File: config.mk
export PLATFORM = asap7
export DESIGN_NAME = tt_um_result_buf
export DESIGN_NICKNAME = d
export VERILOG_FILES = /design/src/rtl/tt_um_result_buf.sv
export SDC_FILE = /design/constraint.sdc
export NUM_CORES = 1
export LEC_CHECK = 0
export ABC_AREA = 0
export BUFFER_PORTS_ARGS = -buffer_cell BUFx2_ASAP7_75t_R
export CORE_MARGIN = 0.75
export CORE_UTILIZATION = 50
export CORNER = BC
export DETAILED_ROUTE_END_ITERATION = 7
export PLACE_DENSITY_LB_ADDON = 0.3
export REMOVE_ABC_BUFFERS = 1
export SLEW_MARGIN = 20
export SYNTH_ARGS = -nofsm -noshare
export SYNTH_HDL_FRONTEND = slang
export SYNTH_SLANG_ARGS = --single-unit
File: constraint.sdc
# times in ps, capacitances in fF
create_clock -name clk -period 521 [get_ports clk]
set_clock_uncertainty 20 [all_clocks]
set_input_delay 26.05 -clock clk [delete_from_list [all_inputs] [get_ports clk]]
set_output_delay 26.05 -clock clk [all_outputs]
set_load 0.5 [all_outputs]
File: src/rtl/tt_um_result_buf.sv
// Result buffer: requantizes signed multiplier results (round, shift, optional
// ReLU, saturate) in a one-cycle stage register. The results then go into a
// first-word-fall-through FIFO that a downstream consumer drains with a
// valid/ready handshake.
module tt_um_result_buf #(
  parameter int AccWidth = 12,
  parameter int BitWidth = 8,
  parameter int Depth    = 16
) (
  input  logic                      clk,
  input  logic                      rst_n,
  input  logic                      ena,
  input  logic                      flush,
  input  logic                      cfg_relu,
  input  logic [3:0]                cfg_shift,
  input  logic                      in_valid,
  input  logic [AccWidth-1:0]       in_data,
  input  logic                      in_last,
  output logic                      in_ready,
  output logic                      out_valid,
  input  logic                      out_ready,
  output logic [BitWidth-1:0]       out_data,
  output logic                      out_last,
  output logic [$clog2(Depth):0]    count,
  output logic                      overflow
);

  localparam int PtrW = $clog2(Depth);
  localparam int CntW = PtrW + 1;

  // Largest shift that still leaves the sign bit meaningful.
  localparam logic [3:0] MaxShift = (AccWidth - 1 > 15) ? 4'd15 : 4'(AccWidth - 1);

  // Saturation bounds, held in the AccWidth+1 bit working width.
  localparam logic signed [AccWidth:0] SatMax = (AccWidth + 1)'((2 ** (BitWidth - 1)) - 1);
  localparam logic signed [AccWidth:0] SatMin = (AccWidth + 1)'(-(2 ** (BitWidth - 1)));

  // FIFO storage: the last flag is kept in the top bit of each entry.
  logic [BitWidth:0] mem [Depth];

  logic [PtrW-1:0]     wr_ptr_reg;
  logic [PtrW-1:0]     rd_ptr_reg;
  logic [CntW-1:0]     count_reg;
  logic                stage_valid_reg;
  logic [BitWidth-1:0] stage_data_reg;
  logic                stage_last_reg;
  logic                overflow_reg;

  logic [CntW:0]       occupancy;
  logic                in_xfer;
  logic                fifo_push;
  logic                fifo_pop;
  logic [BitWidth:0]   head_entry;

  logic [3:0]                 shift_amt;
  logic signed [AccWidth:0]   acc_ext;
  logic signed [AccWidth:0]   rnd_const;
  logic signed [AccWidth:0]   summed;
  logic signed [AccWidth:0]   shifted;
  logic signed [AccWidth:0]   relu_val;
  logic [BitWidth-1:0]        sat_val;

  // The stage register always drains into the FIFO on the next cycle. So
  // counting it together with the FIFO entries guarantees the FIFO has room
  // for the stage contents.
  assign occupancy = {1'b0, count_reg} + (CntW + 1)'(stage_valid_reg);

  // Acceptance is also gated by rst_n so that in_ready reads 0 while reset is asserted.
  assign in_ready  = rst_n && ena && !flush && (occupancy < (CntW + 1)'(Depth));
  assign in_xfer   = in_valid && in_ready;

  assign out_valid = (count_reg != '0);
  assign fifo_pop  = out_valid && out_ready;
  assign fifo_push = stage_valid_reg;

  assign head_entry = mem[rd_ptr_reg];
  assign out_data   = out_valid ? head_entry[BitWidth-1:0] : '0;
  assign out_last   = out_valid ? head_entry[BitWidth] : 1'b0;
  assign count      = count_reg;
  assign overflow   = overflow_reg;

  // Requantization datapath: round-half-up, arithmetic shift, ReLU, saturate.
  always_comb begin
    shift_amt = (cfg_shift > MaxShift) ? MaxShift : cfg_shift;
    acc_ext   = {in_data[AccWidth-1], in_data};
    rnd_const = '0;
    if (shift_amt != 4'd0) begin
      rnd_const = (AccWidth + 1)'(1) << (shift_amt - 4'd1);
    end
    summed   = acc_ext + rnd_const;
    shifted  = summed >>> shift_amt;
    relu_val = (cfg_relu && shifted[AccWidth]) ? '0 : shifted;
    if (relu_val > SatMax) begin
      sat_val = SatMax[BitWidth-1:0];
    end else if (relu_val < SatMin) begin
      sat_val = SatMin[BitWidth-1:0];
    end else begin
      sat_val = relu_val[BitWidth-1:0];
    end
  end

  // Stage register: captures the requantized value on each input transfer.
  // The configuration is applied here, so later changes to it leave
  // in-flight data untouched.
  always_ff @(posedge clk or negedge rst_n) begin
    if (!rst_n) begin
      stage_valid_reg <= 1'b0;
      stage_data_reg  <= '0;
      stage_last_reg  <= 1'b0;
    end else if (flush) begin
      stage_valid_reg <= 1'b0;
    end else begin
      stage_valid_reg <= in_xfer;
      if (in_xfer) begin
        stage_data_reg <= sat_val;
        stage_last_reg <= in_last;
      end
    end
  end

  // FIFO pointers and occupancy count. Flush wins over any push or pop.
  always_ff @(posedge clk or negedge rst_n) begin
    if (!rst_n) begin
      wr_ptr_reg <= '0;
      rd_ptr_reg <= '0;
      count_reg  <= '0;
    end else if (flush) begin
      wr_ptr_reg <= '0;
      rd_ptr_reg <= '0;
      count_reg  <= '0;
    end else begin
      if (fifo_push) begin
        wr_ptr_reg <= wr_ptr_reg + PtrW'(1);
      end
      if (fifo_pop) begin
        rd_ptr_reg <= rd_ptr_reg + PtrW'(1);
      end
      case ({fifo_push, fifo_pop})
        2'b10:   count_reg <= count_reg + CntW'(1);
        2'b01:   count_reg <= count_reg - CntW'(1);
        default: count_reg <= count_reg;
      endcase
    end
  end

  // FIFO storage write. The array has no reset; an entry is only visible
  // when count says so.
  always_ff @(posedge clk) begin
    if (fifo_push) begin
      mem[wr_ptr_reg] <= {stage_last_reg, stage_data_reg};
    end
  end

  // Sticky overflow: an enabled offer that could not be accepted was dropped.
  always_ff @(posedge clk or negedge rst_n) begin
    if (!rst_n) begin
      overflow_reg <= 1'b0;
    end else if (flush) begin
      overflow_reg <= 1'b0;
    end else if (in_valid && !in_ready && ena) begin
      overflow_reg <= 1'b1;
    end
  end

endmodule

==> results of run 1 <==
-- layer usage --
metal / track usage, % / vias to the layer above / wire, µm / part of all wire [%]
M5: 1.94 / 0 / 36 / 1.2
M4: 1.64 / 43 / 219 / 7.1
M1: - / 4073 / - / -
M6: 0 / 0 / 0 / 0
M7: 0 / - / 0 / 0
M2: 25.1 / 5893 / 1200 / 39
M3: 23.9 / 500 / 1640 / 53
-- final cells by class --
| type | instances | area [µm²] |
|---|---|---|
| repair buffers | 77 | 6.08 |
| inverters | 80 | 3.53 |
| well taps | 126 | 3.67 |
| multi-input cells | 830 | 84.8 |
| tie cells | 24 | 1.05 |
| clock buffers | 24 | 5.86 |
| flip-flops and latches | 168 | 51.1 |
| clock inverters | 8 | 0.962 |
| fillers | 1575 | 134 |
-- logic make-up after synthesis --
family | after synthesis | synth area share, %
XOR/XNOR | 22 | 2.41
AO/OA/AOI/OAI | 366 | 27.8
AND/OR/NAND/NOR | 438 | 26.8
other | 1 | 0.0297
adder cells (fa/ha/maj) | 4 | 0.555
flip-flops | 168 | 34.7
buffers and inverters | 183 | 7.65
-- worst reg2reg max path, stage delays in order (launching register included) --
cell	delay, ps
DFFASRHQNx1	57
NAND2x1	12
OR4x1	55
AND2x2	35
NAND2x1	18
INVx1	14
FAx1	31
FAx1	28
AND3x1	18
AO21x1	16
XNOR2x2	20
AND2x2	14
-- what timing repair did --
item,4_1_cts,5_1_grt
hold buffers,25,0
endpoints found under the hold margin,47,0
setup buffers,0,0
-- metrics by stage --
stage	TNS, ps	worst slack [ps]
after floorplan	-675	-75.6
after global placement	0	45.5
after detailed placement	0	42.0
after CTS	0	100
after global routing	0	85.7
final	0	92.8
-- report_power, final --
part | leakage, µW | switching (µW) | internal [µW] | total [µW]
Clock | 0.00633 | 206 | 334 | 540
Sequential | 0.0211 | 73.4 | 521 | 595
Combinational | 0.0819 | 221 | 249 | 470
-- cells in the final DEF, fill, tap and decap left out, types with 19 or more instances in the layout --
cell | netlist | routed
AND3x1 | 108 | 108
AO21x1 | 63 | 63
OA21x2 | 91 | 91
BUFx2 | 96 | 66
DFFHQNx1 | 144 | 144
OR2x2 | 20 | 20
OR3x1 | 54 | 54
INVx1 | 78 | 78
AND2x2 | 95 | 95
TIEHIx1 | 1 | 24
AOI21x1 | 111 | 111
NAND2x1 | 105 | 105
OA211x2 | 70 | 70
DFFASRHQNx1 | 24 | 24
NOR2x1 | 19 | 19
-- worst paths after layout --
check                                          to  cells past startpoint  slack, ps     startpoint
worst min-delay path               stage_last_reg                      6          3        in_last
worst max-delay path                  out_data[6]                      7         93  rd_ptr_reg[1]
max in group asynchronous           wr_ptr_reg[3]                      6        447          rst_n
worst max register to register           count[3]                     11        169       count[2]
worst min register to register         mem[12][4]                      1         15     mem[12][4]
min in group asynchronous       stage_data_reg[7]                      6         10          rst_n
==> results.md, run 1 <==
* Largest net degree at the start of global routing at between 100 and 150
* CTS sink count at approximately 170
* Buf/Inv on CP at 3
* Crit path capture type: primary output
* Global-route wire length before repair at slightly below 5000 µm
* Delay-heaviest family, CP: buffers and inverters
* Post-Syn Instances at 1,182
* Slew HR at around a third
* Post-cts sizing count at 0
* Longest Clk Path Bufs at 2
* Crit Path Class: register to primary output
* Most frequent CP cell: OA211x2
* First-pass DRT Iterations at 4
* Leakage at approximately 0.11 µW
* Routability congestion estimate from global placement at 0.562
* Critical path required time at approximately 470 ps
* Final min period at ~430 ps
* Num CTS Buffers at 17
* Ys async rst share at between 10% and 20%
* Largest stage delay, worst path at about 85 ps
* Flops & latches, synth at around 170
* Register area share after synthesis at a little over a third
* Gr usage total at between 10 and 15%
* Ports at 41
* Max-slew violations at 0
* Max Fclk at 2340 MHz
* Outcome: finished, final reports clean
* Port bufs at 40
* Synth area leader: DFFHQNx1
* Main synth FF type: DFFHQNx1
* Mapped Area at 147 µm²
* Yosys top cell area share at around 29%
* Antenna-violating nets left at 0
* Crit-path slowest cell: INVx1
* RSZ-0062 raised after global routing: false
* CTS H-tree depth at 4
* Remaining Overflow, GRT at 0
* Pwr Total at 1600 µW
* Die width at 18.7 µm
* Placed cells at around 1,300
* Startpoint Class: register
* Placed wire-length estimate at roughly 2000 µm
* Die Span Y at about 19 µm
* Final setup fails at 0
* Remaining DRCs at 0
* Placed cell area at ~150 µm²
* Vias in the first global route at about 9,500
* Max Cap Viol at 0
* Measured slew at the worst slew-check pin at approximately 220 ps
* NumNets Final at 1,226
* Initial Util at slightly above 50%
* CTS tree: done
* Synth cell count leaders: 144 x DFFHQNx1, 111 x AOI21x1, 108 x AND3x1
* Crit Path Max Fanout at 37
* Reg clk slew, reported paths at ~14 ps
* Final cell count without fillers at 1,337
* Drt total wl at roughly 3100 µm
* Hold_ws at 3.20 ps
* Routed via count at between 10,000 and 15,000
* Avg Cell Area, Syn at between 0.1 and 0.15 µm²
* Core area at 291 µm²
* Ratio of cells with drive above 1 in the final layout at 34.9%
* Power density over cell area at about 10,000 nW/µm²
* Post-synthesis cell type count at 40
* Max reg flops at 144
* Clock insertion delay at the later pin of the skew report at 64 ps
* Cell area after layout at about 160 µm²
* CP Cell Sequence: BUFx3, INVx1, OA211x2, OR3x1, OA211x2, OA21x2, BUFx2
* Area grow syn2layout at 6.70%
* WP data arrival at ~380 ps
* Site row count at 63
* Via density at 7.86
* Wire per inst at 2.32 µm
* Final worst-path cycle share at 82.2%
* Root buf cell: BUFx4
* DR iter-0 viols at 263
* Final hold violations at 0
* Most frequent cell after synthesis: DFFHQNx1
* Fin util at 53.9%
* Ys Warns at 1
* Die area at between 300 and 400 µm²
* N_diodes at 0
* Max VDD drop at around 4 mV
* Synth top area cells: DFFHQNx1 29%, AOI21x1 8.8%, AND3x1 6.4%
* Worst Hold Class: input pin to register
Power figures use the tool's default switching activity.
==> run 2: changes to the inputs <==
Clock period 521 ps to 424 ps, I/O delays scaled along.
==> results.md, run 2 (synthesis gave the netlist of run 1 again) <==
* Outcome: finished, final reports clean
* Final min period at between 300 and 400 ps
* Reg clk slew, reported paths at 14 ps (about the same)
* Die width at 18.7 µm (unchanged)
* Area grow syn2layout at 7.93%
* Global-route wire length before repair at 4890 µm (+1.6%)
* Crit Path Max Fanout at 60 (+62%)
* Placed wire-length estimate at 2090 µm (+3.2%)
* Measured slew at the worst slew-check pin at 135 ps (-83.0 ps)
* Largest net degree at the start of global routing at 61 (-45%)
* Crit Path Class: register to primary output
* Ratio of cells with drive above 1 in the final layout at 35.9% (+0.95 points)
* Root buf cell: BUFx4
* Largest stage delay, worst path at 46 ps (-39 ps)
* RSZ-0062 raised after global routing: false
* Final hold violations at 0 (unchanged)
* Max Cap Viol at 0 (unchanged)
* Post-place setup slack at 0.635 ps (-41.3 ps)
* Final setup fails at 0 (unchanged)
* Routed via count at 10,600 (+1.3%)
* Die area at 348 µm² (unchanged)
* Ports at 41 (unchanged)
* Startpoint Class: register
* Initial Util at 50.5% (unchanged)
* Num CTS Buffers at 17 (unchanged)
* Crit-path slowest cell: DFFASRHQNx1
* Remaining DRCs at 0 (unchanged)
* Post-cts sizing count at 0 (unchanged)
* Die Span Y at 18.7 µm (unchanged)
* Leakage at 0.111 µW (+1.5%)
* Site row count at 63 (unchanged)
* Antenna-violating nets left at 0 (unchanged)
* Power density over cell area at 12,700 nW/µm² (+24%)
* Longest Clk Path Bufs at 2 (unchanged)
* Gr usage total at 11.1% (+0.19 points)
* CP Cell Sequence: BUFx6f, BUFx6f, NAND2x1, OA211x2, OR3x1, OA211x2, OA21x2, BUFx2
* Worst Hold Class: input pin to register
* N_diodes at 0 (unchanged)
* Via density at 7.86 (about the same)
* NumNets Final at 1,244 (+1.5%)
* Routability congestion estimate from global placement at 0.559 (-0.53%)
* Clock insertion delay at the later pin of the skew report at 64 ps (about the same)
* Most frequent cells in the layout: 144 x DFFHQNx1, 111 x AOI21x1, 108 x AND3x1
* Critical path required time at 383 ps (-92 ps)
* Drt total wl at 3130 µm (+1.0%)
* Reg2reg start: count[2]
* Max Fclk at between 2000 and 3000 MHz
* Crit path capture type: primary output
* First-pass DRT Iterations at 4 (unchanged)
* Max-slew violations at 0 (unchanged)
* Final worst-path cycle share at 88.5%
* Vias in the first global route at 9,487 (+0.38%)
* Commonest non-fill, non-tap cell in the layout: DFFHQNx1
* Worst Setup SP: rd_ptr_reg[0]
* Delay-heaviest family, CP: buffers and inverters
* WP data arrival at 334 ps (-48 ps)
* Min setup slack post-route at 48.8 ps (-43.9 ps)
* Hold_ws at 2.58 ps (-0.620 ps)
* Buf/Inv on CP at 3 (unchanged)
* Hold path startpoint: out_ready
* Slew HR at 57.7% (+26 points)
* Remaining Overflow, GRT at 0 (unchanged)
* DR iter-0 viols at 352 (+34%)
* Core area at 291 µm² (unchanged)
* Wire per inst at 2.31 µm (-0.34%)
* CTS H-tree depth at 4 (unchanged)
* Port bufs at 40 (unchanged)
* CTS sink count at 168 (unchanged)
* Max reg flops at 144 (unchanged)
* CTS tree: done
* Max VDD drop at 5.49 mV (+39%)
## run 2: cell types whose count changed in the layout (fill, tap and decap cells not counted), sizes merged
cell  change
INV       -2
BUF      +20
## run 2: power breakdown
group          total (µW)  internal (µW)  switching [µW]
sequential            731            641            90.2
clock                 702            453             250
combinational         579            306             274
total                2010           1400             614
## run 2: through the flow
stage / TNS [ps] / power, µW / area, µm² / instances / utilization, %
after global placement: 0 / 1320 / 149 / 1294 / 51.3
after floorplan: -1703 / 1170 / 140 / 1102 / -
after CTS: 0 / 2020 / 159 / 1355 / 54.5
after global routing: 0 / 2060 / 159 / 1355 / 54.5
after detailed placement: 0 / 1320 / 149 / 1294 / 51.3
final: 0 / 2010 / 159 / 1355 / 54.5
## run 2: worst paths after layout
check,end,slack [ps],cells after the start
hold / removal,rd_ptr_reg[1],3,5
hold reg to reg,mem[12][5],15,1
setup / recovery,out_last,49,8
setup reg to reg,count[3],85,12
max in group asynchronous,wr_ptr_reg[2],354,6
min in group asynchronous,overflow,6,6
## run 2: final cells by class
cell class | instances | area, µm²
multi-input combinational | 830 | 84.8
clock inverter | 6 | 0.802
tap | 126 | 3.67
inverter | 80 | 3.53
timing repair buffer | 95 | 7.42
sequential | 168 | 51.1
fill | 1478 | 132
tie | 24 | 1.05
clock buffer | 26 | 6.49
## run 2: metal layers
layer	track usage (%)	routed length, µm	up-vias
M1	-	-	4109
M2	25.3	1190	5932
M3	24.1	1640	547
M4	1.78	233	57
M5	2.33	60	0
M6	0	0	0
M7	0	0	-
## run 2: worst reg2reg max path: cells and delay by family, from the launching register on
kind,cells,stage delay [ps]
AND/OR/NAND/NOR,6,115
adder cells (fa/ha/maj),2,60
flip-flops,1,58
buffers and inverters,2,35
XOR/XNOR,1,21
AO/OA/AOI/OAI,1,16
## run 2: repair_timing
item | CTS | global route
setup buffers | 0 | 0
endpoints found under the hold margin | 47 | 0
hold buffers | 29 | 0
==> run 3: changes to the inputs <==
Settings changed: CORE_UTILIZATION 50 to 60.
==> results.md, run 3 (synthesis gave the netlist of run 1 again) <==
* Outcome: finished, final reports clean
* DR iter-0 viols at 259 (-26%)
* R2R cell count at 11 (-1)
* Filler cells at 1,234 (-17%)
* Antenna-violating nets left at 0 (unchanged)
* Global-route wire length before repair at 4790 µm (-2.2%)
* Routed via count at 10,600 (-0.38%)
* CTS H-tree depth at 4 (unchanged)
* Fin Setup TNS at 0 ps (unchanged)
* M2 WL at 1150 µm (-3.7%)
* Placed wire-length estimate at 2020 µm (-3.3%)
* Drt total wl at 3040 µm (-2.7%)
* Die width at 17.2 µm (-8.0%)
* Final worst-path cycle share at 90.1% (+1.6 points)
* Leakage at 0.110 µW (-1.1%)
* Die Span Y at 17.2 µm (-8.0%)
* Vias in the first global route at 9,584 (+1.0%)
* Slew HR at 39.0% (-19 points)
* Port bufs at 40 (unchanged)
* Clock share of power at 31.5% (-3.4 points)
* Crit path capture type: register
* Crit Path Max Fanout at 7 (-88%)
* Via density at 7.91 (+0.66%)
* WP data arrival at 417 ps (+83 ps)
* Max VDD drop at 5.24 mV (-4.6%)
* N_diodes at 0 (unchanged)
* Most frequent cells in the layout: 144 x DFFHQNx1, 111 x AOI21x1, 108 x AND3x1
* Max Fclk at 2620 MHz (-1.8%)
* Worst Hold Class: input pin to register
* Remaining DRCs at 0 (unchanged)
* Max Cap Viol at 0 (unchanged)
* Pint at 1290 µW (-7.7%)
* CTS tree: done
* Switching share of power at 32.9% (+2.4 points)
* Measured slew at the worst slew-check pin at 195 ps (+59.8 ps)
* Hold_ws at 1.73 ps (-0.851 ps)
* Fin util at 65.8% (+11 points)
* Crit-path slowest cell: AO221x2
* Final min period at 382 ps (+6.98 ps)
* Comb pwr share at 30.4% (+1.6 points)
* Max-slew violations at 0 (unchanged)
* Largest stage delay, worst path at 32 ps (-14 ps)
* Crit Path Class: input pin to register
* Remaining Overflow, GRT at 0 (unchanged)
* Placed cell area at 149 µm² (-0.23%)
* CTS sink count at 168 (unchanged)
* Reg2reg end: count[3]
* Critical path required time at 458 ps (+76 ps)
* M4 WL at 299 µm (+28%)
* Die area at 294 µm² (-15%)
* RSZ-0062 raised after global routing: false
* M3 Routed Length at 1570 µm (-4.3%)
* Initial Util at 61.3% (+11 points)
* Psw at 632 µW (+3.0%)
* Site row count at 57 (-9.5%)
* Num CTS Buffers at 17 (unchanged)
* Post-CTS Setup Bufs at 0 (unchanged)
* Ratio of cells with drive above 1 in the final layout at 35.8% (-0.10 points)
* NumNets Final at 1,243 (-0.080%)
* Reg clk slew, reported paths at 13 ps (about the same)
* Commonest non-fill, non-tap cell in the layout: DFFHQNx1
* Core area at 240 µm² (-18%)
* Clock insertion delay at the later pin of the skew report at 64 ps (about the same)
* Worst Setup SP: cfg_shift[3]
* Gr usage total at 12.4% (+1.3 points)
* Cell area after layout at 158 µm² (-0.46%)
* Power density over cell area at 12,200 nW/µm² (-4.0%)
* Seq pwr share at 38.1% (+1.8 points)
* Root buf cell: BUFx4
* Final setup fails at 0 (unchanged)
* Largest net degree at the start of global routing at 110 (+80%)
* Routability congestion estimate from global placement at 0.578 (+3.4%)
* Hold Path Stages at 5 (unchanged)
* Longest Clk Path Bufs at 2 (unchanged)
* Area grow syn2layout at 7.43%
* Ports at 41 (unchanged)
* Final hold violations at 0 (unchanged)
* First-pass DRT Iterations at 4 (unchanged)
* Reg2reg start: count[2]
* Worst Setup EP: stage_data_reg[0]
* R2R Setup Slk at 108 ps (+22 ps)
* Max reg flops at 144 (unchanged)
* Startpoint Class: input pin
* CP Cell Sequence: BUFx2, BUFx2, OR2x2, OR4x1, FAx1, FAx1, OR2x2, OR5x1, OA21x2, OA211x2, OA31x2, XNOR2x1, AO221x2, OA211x2, OR3x1, AO221x2, OA21x2
* Wire per inst at 2.27 µm (-1.7%)
## run 3: cell count changes in the layout (fill, tap and decap cells not counted), sizes merged
cell	previous run	this run
BUF	121	115
CKINVDC	1	5
## run 3: how the worst min path moves through the flow
| stage | startpoint | end | slack [ps] |
|---|---|---|---|
| 6_report | in_data[11] | stage_data_reg[7] | 2 |
| 5_1_grt | in_data[11] | stage_data_reg[7] | 0.7 |
| 4_1_cts | ena | overflow | 1 |
| 3_5_place_dp | mem[12][2] | mem[12][2] | 15 |
| 3_3_place_gp | mem[12][2] | mem[12][2] | 15 |
| 2_1_floorplan | rst_n | count[0] | -16 |
## run 3: power groups by stage
| stage | Clock [µW] | Combinational, µW | Sequential, µW |
|---|---|---|---|
| finish | 607 | 584 | 733 |
| CTS | 606 | 582 | 733 |
| floorplan | 0 | 400 | 765 |
| global placement | 0 | 571 | 752 |
| detailed placement | 0 | 573 | 752 |
| global route | 624 | 608 | 736 |
## run 3: worst max-delay path: cells and delay by family
family | cells | cell delay (ps)
XOR/XNOR | 1 | 17
adder cells (fa/ha/maj) | 2 | 51
AO/OA/AOI/OAI | 7 | 177
AND/OR/NAND/NOR | 5 | 123
buffers and inverters | 2 | 25
## run 3: repair_timing
action                     CTS  global route
gates resized for setup      0             1
setup endpoints to repair    0             8
hold endpoints to repair    47             0
hold buffers                28             0
## run 3: stage by stage
| step | total power [µW] | setup slack, ps | std cells |
|---|---|---|---|
| 6_report | 1920 | 41.9 | 1341 |
| 5_1_grt | 1970 | 33.1 | 1341 |
| 4_1_cts | 1920 | 44.0 | 1341 |
| 3_5_place_dp | 1330 | -3.62 | 1282 |
| 3_3_place_gp | 1320 | -1.18 | 1282 |
| 2_1_floorplan | 1170 | -168 | 1102 |
## run 3: layout make-up
| type | instances | area (µm²) | share of cell area, % |
|---|---|---|---|
| Multi-Input combinational cell | 830 | 84.8 | 53.7 |
| Sequential cell | 168 | 51.1 | 32.3 |
| Timing Repair Buffer | 94 | 7.35 | 4.65 |
| Clock buffer | 21 | 4.80 | 3.03 |
| Inverter | 80 | 3.53 | 2.23 |
| Tap cell | 114 | 3.32 | 2.10 |
| Clock inverter | 10 | 2.13 | 1.35 |
| Tie cell | 24 | 1.05 | 0.664 |
## run 3: routing by layer
layer / part of all wire [%] / GRT usage [%]
M2: 38 / 30.0
M3: 52 / 26.1
M4: 9.8 / 2.38
M5: 0.79 / 1.60
M6: 0 / 0
M7: 0 / 0
